[src/rtl/hop_arbiter.sv]
// Round-robin arbiter for N_REQ requesters sharing one registered data hop.
// Define HOP_ARBITER_TIMEOUT_EN to compile in the MAX_HOLD grant timeout and requester mask.
module hop_arbiter #(
  parameter int unsigned N_REQ    = 4,
  parameter int unsigned MAX_HOLD = 8
) (
  input  logic                     clk,
  input  logic                     rst,
  input  logic [N_REQ-1:0]         req,
  input  logic [N_REQ-1:0]         i,
  output logic [N_REQ-1:0]         gnt,
  output logic [$clog2(N_REQ)-1:0] gnt_id,
  output logic                     busy,
  output logic                     o
);

  localparam int unsigned IdW = $clog2(N_REQ);

  typedef enum logic [0:0] {StIdle, StGrant} state_e;

  state_e           state_q, state_d;
  logic [N_REQ-1:0] gnt_q, gnt_d;
  logic [IdW-1:0]   gnt_id_q, gnt_id_d;
  logic [IdW-1:0]   ptr_q, ptr_d;
  logic             o_q, o_d;

  logic [N_REQ-1:0] eligible;
  logic [IdW-1:0]   winner;
  logic [IdW-1:0]   cand;
  logic             found;

`ifdef HOP_ARBITER_TIMEOUT_EN
  logic [7:0]       cnt_q, cnt_d;
  logic [N_REQ-1:0] mask_q, mask_d;

  // A timed-out requester stays ineligible until it lets go of its request.
  assign eligible = req & ~mask_q;
`else
  logic [7:0] unused_max_hold;

  assign unused_max_hold = 8'(MAX_HOLD);
  assign eligible        = req;
`endif

  // First eligible index at or after the pointer, wrapping around.
  always_comb begin
    found  = 1'b0;
    winner = '0;
    cand   = '0;
    for (int unsigned k = 0; k < N_REQ; k++) begin
      cand = IdW'((32'(ptr_q) + k) % N_REQ);
      if (!found && eligible[cand]) begin
        found  = 1'b1;
        winner = cand;
      end
    end
  end

  always_comb begin
    state_d  = state_q;
    gnt_d    = gnt_q;
    gnt_id_d = gnt_id_q;
    ptr_d    = ptr_q;
    o_d      = 1'b0;
`ifdef HOP_ARBITER_TIMEOUT_EN
    cnt_d    = cnt_q;
    mask_d   = mask_q & req;
`endif
    unique case (state_q)
      StIdle: begin
        gnt_d    = '0;
        gnt_id_d = '0;
        if (found) begin
          state_d  = StGrant;
          gnt_d    = {{(N_REQ-1){1'b0}}, 1'b1} << winner;
          gnt_id_d = winner;
          ptr_d    = (winner == IdW'(N_REQ - 1)) ? '0 : winner + 1'b1;
          o_d      = i[winner];
`ifdef HOP_ARBITER_TIMEOUT_EN
          cnt_d    = 8'd1;
`endif
        end
      end
      StGrant: begin
        if (!req[gnt_id_q]) begin
          state_d  = StIdle;
          gnt_d    = '0;
          gnt_id_d = '0;
        end
`ifdef HOP_ARBITER_TIMEOUT_EN
        else if (cnt_q == 8'(MAX_HOLD)) begin
          state_d          = StIdle;
          gnt_d            = '0;
          gnt_id_d         = '0;
          mask_d[gnt_id_q] = 1'b1;
        end
`endif
        else begin
          o_d   = i[gnt_id_q];
`ifdef HOP_ARBITER_TIMEOUT_EN
          cnt_d = cnt_q + 8'd1;
`endif
        end
      end
      default: state_d = StIdle;
    endcase
  end

  always_ff @(posedge clk) begin
    if (rst) begin
      state_q  <= StIdle;
      gnt_q    <= '0;
      gnt_id_q <= '0;
      ptr_q    <= '0;
      o_q      <= 1'b0;
`ifdef HOP_ARBITER_TIMEOUT_EN
      cnt_q    <= '0;
      mask_q   <= '0;
`endif
    end else begin
      state_q  <= state_d;
      gnt_q    <= gnt_d;
      gnt_id_q <= gnt_id_d;
      ptr_q    <= ptr_d;
      o_q      <= o_d;
`ifdef HOP_ARBITER_TIMEOUT_EN
      cnt_q    <= cnt_d;
      mask_q   <= mask_d;
`endif
    end
  end

  assign gnt    = gnt_q;
  assign gnt_id = gnt_id_q;
  assign busy   = (state_q == StGrant);
  assign o      = o_q;

endmodule

[config.mk]
export PLATFORM = ihp-sg13g2
export DESIGN_NAME = hop_arbiter
export DESIGN_NICKNAME = d
export VERILOG_FILES = /design/src/rtl/hop_arbiter.sv
export SDC_FILE = /design/constraint.sdc
export NUM_CORES = 1
export LEC_CHECK = 0
export BUFFER_PORTS_ARGS = -buffer_cell sg13g2_buf_1
export CORE_AREA = 22 22 85 88
export CTS_BUF_LIST = sg13g2_buf_4 sg13g2_buf_8
export DETAILED_ROUTE_END_ITERATION = 7
export DIE_AREA = 0 0 107 110
export GPL_TIMING_DRIVEN = 0
export SLEW_MARGIN = 20
export SYNTH_ARGS = -nofsm -noshare
export SYNTH_HDL_FRONTEND = slang
export SYNTH_SLANG_ARGS = --single-unit
[constraint.sdc]
create_clock -name clk -period 1.4 [get_ports clk]
set_input_delay 0.21 -clock clk [delete_from_list [all_inputs] [get_ports clk]]
set_output_delay 0.21 -clock clk [all_outputs]
set_load 0.1 [all_outputs]
==> results.sh, run 1 <==
export IMPL_grtUsageTotal_pct=2.525
export IMPL_grt_pass1_vias=545
export IMPL_crit_slowest_cell="dfrbpq_1"
export IMPL_synth_seq_cells=10
export IMPL_die_y_um=110
export IMPL_synth_seq_area_share_pct=46.56
export IMPL_vias=513
export IMPL_seqPwrFrac_pct=57.2
export IMPL_yosysWarnings=1
export IMPL_n_antenna_cell=0
export IMPL_worst_ep_required_time_ns=1.44
export IMPL_fin_crit_ns=1.130
export IMPL_p_int_w=0.0005664
export IMPL_leakagePower_nw=175.5
export IMPL_cts_resized=0
export IMPL_hold_buffers=0
export IMPL_crit_chain="nand2b_1 -> a21oi_1 -> a221oi_1 -> nor2b_2 -> nand2b_1 -> a21oi_1"
export IMPL_netlist_cell_type_count=24
export IMPL_synth_top_area_share_pct=46.56
export IMPL_synth_cells=64
export IMPL_drt_wl_total_um=2087
export IMPL_path_class="reg -> reg"
export IMPL_p_clk_share_pct=17.5
export IMPL_yosysMostFrequentCell="dfrbpq_1"
export IMPL_hold_violations=0
export IMPL_reg2reg_from="ptr_q[1]$_SDFFE_PP0P_"
export IMPL_fp_dieArea_sq_um=11770
export IMPL_dpl_cell_area_sq_um=1241
export IMPL_r2r_end="gnt[3]$_SDFFE_PP0P_"
export IMPL_drv_cap=0
export IMPL_core_area_sq_um=4041
export IMPL_r2r_cells=6
export IMPL_drt_iter0_drc=34
export IMPL_r2r_slack_ns=0.27
export IMPL_grt_pass1_wl_um=3225
export IMPL_slew_violations=0
export IMPL_grt_ovfl_total=0
export IMPL_combPwrFrac_pct=25.4
export IMPL_switching_share_pct=26.99
export IMPL_p_switching_w=0.0002095
export IMPL_hold_path_class="in -> reg"
export IMPL_clk_pin_slew_ns=0.04
export IMPL_cp_endpoint="gnt[3]$_SDFFE_PP0P_"
export IMPL_num_rows=17
export IMPL_postLayoutCellArea_sq_um=1285
export IMPL_io_pins=18
export IMPL_gp_congestion=0.4724
export IMPL_antenna_found_initial=0
export IMPL_insertion_delay_ns=0.16
export IMPL_avgRoutedWirePerCell_um=22.44
export IMPL_htreeDepth=1
export IMPL_ys_flop_type="dfrbpq_1"
export IMPL_avgSynthCellArea_sq_um=16.44
export IMPL_layout_nets=105
export IMPL_fin_util_pct=31.79
export IMPL_setup_tns_ns=0
export IMPL_fanout_violations=0
export IMPL_cp_startpoint="ptr_q[1]$_SDFFE_PP0P_"
export IMPL_dp_hpwl_um=1774
export IMPL_cts_buffer_depth=2
export IMPL_slowest_delay_ns=0.25
export IMPL_setup_violations=0
export IMPL_nFillCells=284
export IMPL_status="finished clean"
export IMPL_cts_tree="built"
export IMPL_finalClockSkew_ns=0.001367
export IMPL_tapCellCount=0
export IMPL_timing_fmax_mhz=884.6
export IMPL_start_util_pct=26.04
export IMPL_io_buffers=17
export IMPL_die_width_um=107
export IMPL_cp_start_kind="register"
export IMPL_arrival_ns=1.17
export IMPL_post_cts_setup_buffer_count=0
export IMPL_cts_root_buf="buf_4"
export IMPL_dr_pass1_iters=4
export IMPL_grt_max_degree=9
export IMPL_ir_drop_mv=3.228
export IMPL_cp_end_kind="register"
export IMPL_synth_common_cells="10 x dfrbpq_1, 8 x nor2_1, 6 x a21oi_1, 6 x o21ai_1, 4 x nand2_1"
export IMPL_synth_area_leaders="dfrbpq_1 47%, nor2_1 5.5%, a21oi_1 5.2%"
export IMPL_drc=0
export IMPL_slew_headroom_pct=83.10
export IMPL_drive_gt1_share_pct=9.677
export IMPL_synth_largest_area_cell="dfrbpq_1"
export IMPL_numCtsBuffers=3
export IMPL_synth_area_sq_um=1052
export IMPL_drtAntennaViolNets=0
export IMPL_whs_path_depth=2
export IMPL_post_route_period_util_pct=80.75
export IMPL_timing_hold_ws_ns=0.2882
export IMPL_tightestPinTransition_ns=0.4238
export IMPL_p_per_area_nw_per_um2=604.2
export IMPL_clock_sinks=10
export IMPL_routed_via_density=5.516
export IMPL_rsz0062_at_grt="no"
export IMPL_crit_fanout=7
export IMPL_area_growth_syn_to_layout_pct=22.07
-- kinds of logic (layout without fill, tap and decap cells) --
| kind of cell | count (synthesis) | count (layout) | synth area share, % |
|---|---|---|---|
| simple gates | 24 | 24 | 19.14 |
| compound gates | 19 | 19 | 18.61 |
| flops | 10 | 10 | 46.56 |
| mux | 5 | 5 | 10.69 |
| buf+inv | 5 | 25 | 4.311 |
| other cells | 1 | 10 | 0.6897 |
-- final cells by class --
type / instances / area, sq um / share of cell area [%]
inverter: 3 / 21.77 / 1.695
tie: 10 / 72.58 / 5.650
multi-input combinational: 48 / 509.8 / 39.69
timing repair buffer: 17 / 123.4 / 9.604
sequential: 10 / 489.9 / 38.14
clock buffer: 3 / 43.55 / 3.390
buffer: 2 / 23.59 / 1.836
-- metrics by stage --
stage,cells,worst slack (ns),total power [W]
CTS,93,0.2496,0.0007821
finish,93,0.2695,0.0007761
detailed placement,90,0.1965,0.0006467
global placement,90,0.2218,0.0006425
global route,93,0.1613,0.0008060
floorplan,73,0.1107,0.0006039
-- worst max-delay path: cells and delay by family, from the launching register on --
family | cells | cell delay [ns]
DFF | 1 | 0.25
AOI/OAI and AO/OA | 3 | 0.33
and+or+nand+nor | 3 | 0.42
-- cells in the final DEF, fill, tap and decap left out, types with 2 or more instances in the layout --
| cell type | Yosys | layout |
|---|---|---|
| a21o_1 | 2 | 2 |
| a21oi_1 | 6 | 6 |
| a22oi_1 | 3 | 3 |
| and2_1 | 3 | 3 |
| buf_1 | 0 | 17 |
| buf_4 | 1 | 4 |
| dfrbpq_1 | 10 | 10 |
| inv_1 | 2 | 2 |
| mux2_1 | 3 | 3 |
| nand2_1 | 4 | 4 |
| nand2b_1 | 3 | 3 |
| nor2_1 | 8 | 8 |
| nor2b_1 | 2 | 2 |
| o21ai_1 | 6 | 6 |
| tiehi | 1 | 10 |
-- how the worst min path moves through the flow --
stage                              from             endpoint  slack, ns
floorplan                           rst  gnt[3]$_SDFFE_PP0P_       0.26
global placement    gnt[3]$_SDFFE_PP0P_  gnt[3]$_SDFFE_PP0P_       0.29
global route                        rst      busy$_SDFF_PP0_       0.31
detailed placement  gnt[3]$_SDFFE_PP0P_  gnt[3]$_SDFFE_PP0P_       0.30
CTS                                 rst         o$_SDFF_PP0_       0.29
finish                              rst         o$_SDFF_PP0_       0.29
-- sequential cells by signal, summed over array words and instances (netlist names) --
name	cells
o	1
busy	1
gnt	4
ptr_q	2
gnt_id	2
-- power by group through the flow --
stage          registers (W)  clock network [W]  logic (W)
3_5_place_dp        0.000449                  0   0.000198
3_3_place_gp        0.000447                  0   0.000196
4_1_cts             0.000444           0.000139   0.000199
6_report            0.000444           0.000135   0.000197
2_1_floorplan       0.000518                  0  0.0000864
5_1_grt             0.000447           0.000147   0.000212
-- layer usage --
metal / global-route usage (%) / routed length (um) / vias up
Metal4: 0.1225 / 48 / 0
Metal3: 3.503 / 895 / 6
Metal1: - / - / 282
Metal5: 0 / 0 / -
Metal2: 6.863 / 1142 / 225
(Power assumes the default switching activity.)
==> run 2: changes to the inputs <==
clock period = 1.2 ns   (was 1.4 ns; I/O delays follow)
==> run 2 against run 1 <==
Clock skew rose by 0.0032 ns. Non-clock buffer count up 2. Fmax is 3.4% higher. Setup slack worse by 0.16 ns. Register-to-register slack worse by 0.16 ns. Core utilization up 0.58 points. Sequential cell count unchanged. Routed wire length is 0.77% higher. Critical path type unchanged. Largest cell class unchanged. Largest power group unchanged.
==> results.sh, run 2 (synthesis results as in run 1) <==
export IMPL_hold_path_end="gnt[3]$_SDFFE_PP0P_"
export IMPL_cp_top_family="compound AO/OA/AOI/OAI gates"
export IMPL_dp_cells=90
export IMPL_ir_drop_mv=7.366
export IMPL_fanout_violations=0
export IMPL_fp_dieArea_sq_um=11770
export IMPL_wl_metal3_um=915
export IMPL_cts_root_buf="buf_4"
export IMPL_clk_pin_slew_ns=0.04
export IMPL_io_pins=18
export IMPL_final_common_cell="buf_1"
export IMPL_dr_pass1_iters=3
export IMPL_critPathBufInv=1
export IMPL_drc=0
export IMPL_tightestPinTransition_ns=0.4302
export IMPL_area_growth_syn_to_layout_pct=24.31
export IMPL_slew_violations=0
export IMPL_worst_ep_required_time_ns=1.25
export IMPL_numCtsBuffers=3
export IMPL_wl_metal4_um=13
export IMPL_cts_tree="built"
export IMPL_r2r_end="o$_SDFF_PP0_"
export IMPL_finalClockSkew_ns=0.004591
export IMPL_final_cells=96
export IMPL_whs_path_depth=2
export IMPL_r2r_cells=7
export IMPL_arrival_ns=1.14
export IMPL_grtUsageTotal_pct=2.642
export IMPL_cp_end_kind="register"
export IMPL_start_util_pct=26.04
export IMPL_insertion_delay_ns=0.17
export IMPL_routed_via_density=5.385
export IMPL_post_route_period_util_pct=91.10
export IMPL_setup_tns_ns=0
export IMPL_fin_util_pct=32.38
export IMPL_crit_fanout=8
export IMPL_die_width_um=107
export IMPL_crit_slowest_cell="dfrbpq_2"
export IMPL_largest_reg_flops=4
export IMPL_drt_wl_total_um=2103
export IMPL_leakagePower_nw=173.5
export IMPL_setup_violations=0
export IMPL_p_per_area_nw_per_um2=703.4
export IMPL_num_rows=17
export IMPL_hold_path_class="in -> reg"
export IMPL_status="finished clean"
export IMPL_drt_iter0_drc=39
export IMPL_fin_crit_ns=1.093
export IMPL_clock_sinks=10
export IMPL_rsz0062_at_grt="no"
export IMPL_timing_fmax_mhz=914.7
export IMPL_gp_congestion=0.4763
export IMPL_cts_buffer_depth=2
export IMPL_antenna_found_initial=0
export IMPL_n_antenna_cell=0
export IMPL_slew_headroom_pct=82.84
export IMPL_final_cell_mix="19 x buf_1, 10 x tiehi, 8 x nor2_1, 8 x dfrbpq_1"
export IMPL_core_area_sq_um=4041
export IMPL_crit_chain="a21o_1 -> a21oi_2 -> o21ai_1 -> buf_4 -> mux2_1 -> a22oi_1 -> a21oi_1"
export IMPL_dp_hpwl_um=1710
export IMPL_dpl_cell_area_sq_um=1243
export IMPL_cp_start_kind="register"
export IMPL_slowest_delay_ns=0.23
export IMPL_avgRoutedWirePerCell_um=21.91
export IMPL_vias=517
export IMPL_highest_layer="Metal4"
export IMPL_r2r_slack_ns=0.11
export IMPL_grt_max_degree=9
export IMPL_htreeDepth=1
export IMPL_path_class="reg -> reg"
export IMPL_grt_ovfl_total=0
export IMPL_io_buffers=17
export IMPL_worstHoldStart="rst"
export IMPL_drive_gt1_share_pct=11.46
export IMPL_cp_startpoint="ptr_q[1]$_SDFFE_PP0P_"
export IMPL_grt_pass1_wl_um=3362
export IMPL_reg2reg_from="ptr_q[1]$_SDFFE_PP0P_"
export IMPL_tapCellCount=0
export IMPL_drtAntennaViolNets=0
export IMPL_layout_nets=107
export IMPL_timing_hold_ws_ns=0.2442
export IMPL_drv_cap=0
export IMPL_postLayoutCellArea_sq_um=1308
export IMPL_hold_buffers=0
export IMPL_metal2_length_um=1175
export IMPL_grt_pass1_vias=543
export IMPL_hold_violations=0
export IMPL_die_y_um=110
## run 2: metrics by stage
stage | total power [W] | setup WS, ns
2_1_floorplan | 0.0007052 | 0.05905
3_3_place_gp | 0.0007507 | 0.04979
3_5_place_dp | 0.0007550 | 0.02117
4_1_cts | 0.0009246 | 0.05844
5_1_grt | 0.0009604 | 0.02937
6_report | 0.0009202 | 0.1068
## run 2: area by class of cell
cell class	instances	area (sq um)
Sequential cell	10	493.5
Fill cell	281	2732
Clock buffer	3	43.55
Buffer	2	23.59
Multi-Input combinational cell	48	509.8
Inverter	3	21.77
Tie cell	10	72.58
Timing Repair Buffer	19	137.9
Clock inverter	1	5.443
## run 2: report_power, final
| part | internal [W] | total (W) | switching, W |
|---|---|---|---|
| clock | 0.0000942 | 0.000167 | 0.0000730 |
| combinational | 0.0000773 | 0.000234 | 0.000156 |
| sequential | 0.000497 | 0.000519 | 0.0000223 |
| total | 0.000669 | 0.000920 | 0.000251 |
## run 2: metal layers
layer | track usage, % | vias up
Metal1 | - | 287
Metal2 | 6.944 | 226
Metal3 | 3.949 | 4
Metal4 | 0 | 0
Metal5 | 0 | -
## run 2: how the worst max path moves through the flow
| stage | to | slack (ns) | cells after the start |
|---|---|---|---|
| 2_1_floorplan | o$_SDFF_PP0_ | 0.06 | 5 |
| 3_3_place_gp | o$_SDFF_PP0_ | 0.05 | 8 |
| 3_5_place_dp | o$_SDFF_PP0_ | 0.02 | 8 |
| 4_1_cts | o$_SDFF_PP0_ | 0.06 | 7 |
| 5_1_grt | gnt[3]$_SDFFE_PP0P_ | 0.03 | 6 |
| 6_report | o$_SDFF_PP0_ | 0.11 | 7 |
## run 2: worst reg2reg max path, stage delays in order (launching register included)
cell and delay [ns]:
dfrbpq_2 0.23, a21o_1 0.13, a21oi_2 0.06, o21ai_1 0.11, buf_4 0.14, mux2_1 0.16, a22oi_1 0.08, a21oi_1 0.07
## run 2: timing repair
action | in CTS | in global routing
endpoints found under the setup margin | 0 | 4
gates resized for setup | 0 | 1
setup buffers | 0 | 2
==> run 3: changes to the inputs <==
CTS_BUF_LIST = unset   (was sg13g2_buf_4 sg13g2_buf_8)
==> run 3 against run 2 <==
Clock power fell by 22%. Sequential cell count did not move. Global-route usage rose by 0.090 points. Clock skew rose by 0.0019 ns. Combinational power barely moved. Largest power group unchanged. Non-clock buffer count did not move. Register-to-register slack barely moved. Highest routed layer unchanged. Power fell by 4.2%.
==> results.sh, run 3 (synthesis results as in run 1) <==
export IMPL_cp_depth=7
export IMPL_path_class="reg -> reg"
export IMPL_die_width_um=107
export IMPL_r2r_end="o$_SDFF_PP0_"
export IMPL_start_util_pct=26.04
export IMPL_cp_top_family="compound AO/OA/AOI/OAI gates"
export IMPL_crit_chain="a21o_1 -> a21oi_2 -> o21ai_1 -> buf_4 -> mux2_1 -> a22oi_1 -> a21oi_1"
export IMPL_cts_tree="built"
export IMPL_setup_violations=0
export IMPL_critPathBufInv=1
export IMPL_status="finished clean"
export IMPL_cts_root_buf="buf_2"
export IMPL_grt_max_degree=9
export IMPL_io_buffers=17
export IMPL_slowest_delay_ns=0.24
export IMPL_io_pins=18
export IMPL_die_y_um=110
export IMPL_hold_violations=0
export IMPL_crit_fanout=8
export IMPL_nFillCells=279
export IMPL_p_per_area_nw_per_um2=681.1
export IMPL_fin_util_pct=32.02
export IMPL_cts_buffer_depth=2
export IMPL_clock_sinks=10
export IMPL_wl_metal3_um=929
export IMPL_avgRoutedWirePerCell_um=22.39
export IMPL_ir_drop_mv=6.637
export IMPL_finalClockSkew_ns=0.006522
export IMPL_core_area_sq_um=4041
export IMPL_cp_start_kind="register"
export IMPL_num_rows=17
export IMPL_post_route_period_util_pct=91.66
export IMPL_crit_slowest_cell="dfrbpq_2"
export IMPL_grt_pass1_vias=548
export IMPL_tightestPinTransition_ns=0.4302
export IMPL_tapCellCount=0
export IMPL_drt_wl_total_um=2149
export IMPL_gp_congestion=0.4763
export IMPL_leakagePower_nw=174.7
export IMPL_numCtsBuffers=3
export IMPL_r2r_slack_ns=0.10
export IMPL_clk_pin_slew_ns=0.06
export IMPL_multi_input_comb_area_sq_um=509.8
export IMPL_area_growth_syn_to_layout_pct=22.93
export IMPL_largest_reg_flops=4
export IMPL_antenna_found_initial=0
export IMPL_drv_cap=0
export IMPL_n_antenna_cell=0
export IMPL_worst_ep_required_time_ns=1.24
export IMPL_routed_via_density=5.385
export IMPL_rsz0062_at_grt="no"
export IMPL_dr_pass1_iters=3
export IMPL_layout_nets=107
export IMPL_grt_ovfl_total=0
export IMPL_fanout_violations=0
export IMPL_wl_metal4_um=24
export IMPL_final_common_cell="buf_1"
export IMPL_slew_headroom_pct=82.84
export IMPL_slew_violations=0
export IMPL_r2r_cells=7
export IMPL_htreeDepth=1
export IMPL_hold_path_class="in -> reg"
export IMPL_insertion_delay_ns=0.16
export IMPL_fp_dieArea_sq_um=11770
export IMPL_arrival_ns=1.14
export IMPL_final_cell_mix="20 x buf_1, 10 x tiehi, 8 x nor2_1, 8 x dfrbpq_1"
export IMPL_reg2reg_from="ptr_q[1]$_SDFFE_PP0P_"
export IMPL_grt_pass1_wl_um=3420
export IMPL_dp_hpwl_um=1710
export IMPL_grtUsageTotal_pct=2.732
export IMPL_cp_end_kind="register"
export IMPL_fin_crit_ns=1.100
export IMPL_cp_endpoint="o$_SDFF_PP0_"
export IMPL_cp_startpoint="ptr_q[1]$_SDFFE_PP0P_"
export IMPL_drc=0
export IMPL_timing_fmax_mhz=909.2
export IMPL_setup_tns_ns=0
export IMPL_seq_area_sq_um=493.5
export IMPL_drt_iter0_drc=40
export IMPL_metal2_length_um=1195
export IMPL_drive_gt1_share_pct=11.46
export IMPL_drtAntennaViolNets=0
export IMPL_vias=517
## run 3: cell count changes in the layout (fill, tap and decap cells not counted)
cell   before  now
buf_2       1    4
buf_4       4    1
buf_1      19   20
inv_1       3    2
## run 3: per-layer routing
| metal | track usage, % | vias to the layer above | part of all wire, % |
|---|---|---|---|
| Metal5 | 0 | - | 0 |
| Metal4 | 0 | 0 | 1.1 |
| Metal3 | 3.949 | 6 | 43 |
| Metal2 | 7.353 | 225 | 56 |
| Metal1 | - | 286 | - |
## run 3: worst min path at each step
stage / cells after the start / from / endpoint
detailed placement: 2 / gnt[3]$_SDFFE_PP0P_ / gnt[3]$_SDFFE_PP0P_
floorplan: 1 / rst / gnt[3]$_SDFFE_PP0P_
global route: 2 / rst / busy$_SDFF_PP0_
CTS: 2 / rst / gnt[3]$_SDFFE_PP0P_
finish: 2 / rst / gnt[3]$_SDFFE_PP0P_
global placement: 2 / gnt[3]$_SDFFE_PP0P_ / gnt[3]$_SDFFE_PP0P_
## run 3: power breakdown
group	total [W]	switching (W)	internal, W
Clock	0.000130	0.0000713	0.0000590
Sequential	0.000517	0.0000222	0.000495
Combinational	0.000234	0.000157	0.0000773
Total	0.000881	0.000250	0.000631
## run 3: layout make-up
type	instances	share of cell area, %
Sequential cell	10	38.15
Multi-Input combinational cell	48	39.41
Buffer	2	1.823
Clock buffer	4	2.665
Timing Repair Buffer	19	10.66
Tie cell	10	5.610
Inverter	3	1.683
## run 3: repair_timing
action                     CTS  global route
hold buffers                 0             0
gates resized for setup      0             1
setup endpoints to repair    0             4
setup buffers                0             2
## run 3: through the flow
step,setup slack [ns],cells,cell area [sq um],hold WS [ns],power [W]
finish,0.1001,96,1294,0.2456,0.0008811
global route,0.02075,96,1294,0.2578,0.0009197
CTS,0.05014,94,1277,0.2544,0.0008854
detailed placement,0.02117,90,1243,0.2929,0.0007550
global placement,0.04979,90,1243,0.2920,0.0007507
floorplan,0.05905,73,1119,0.2327,0.0007052
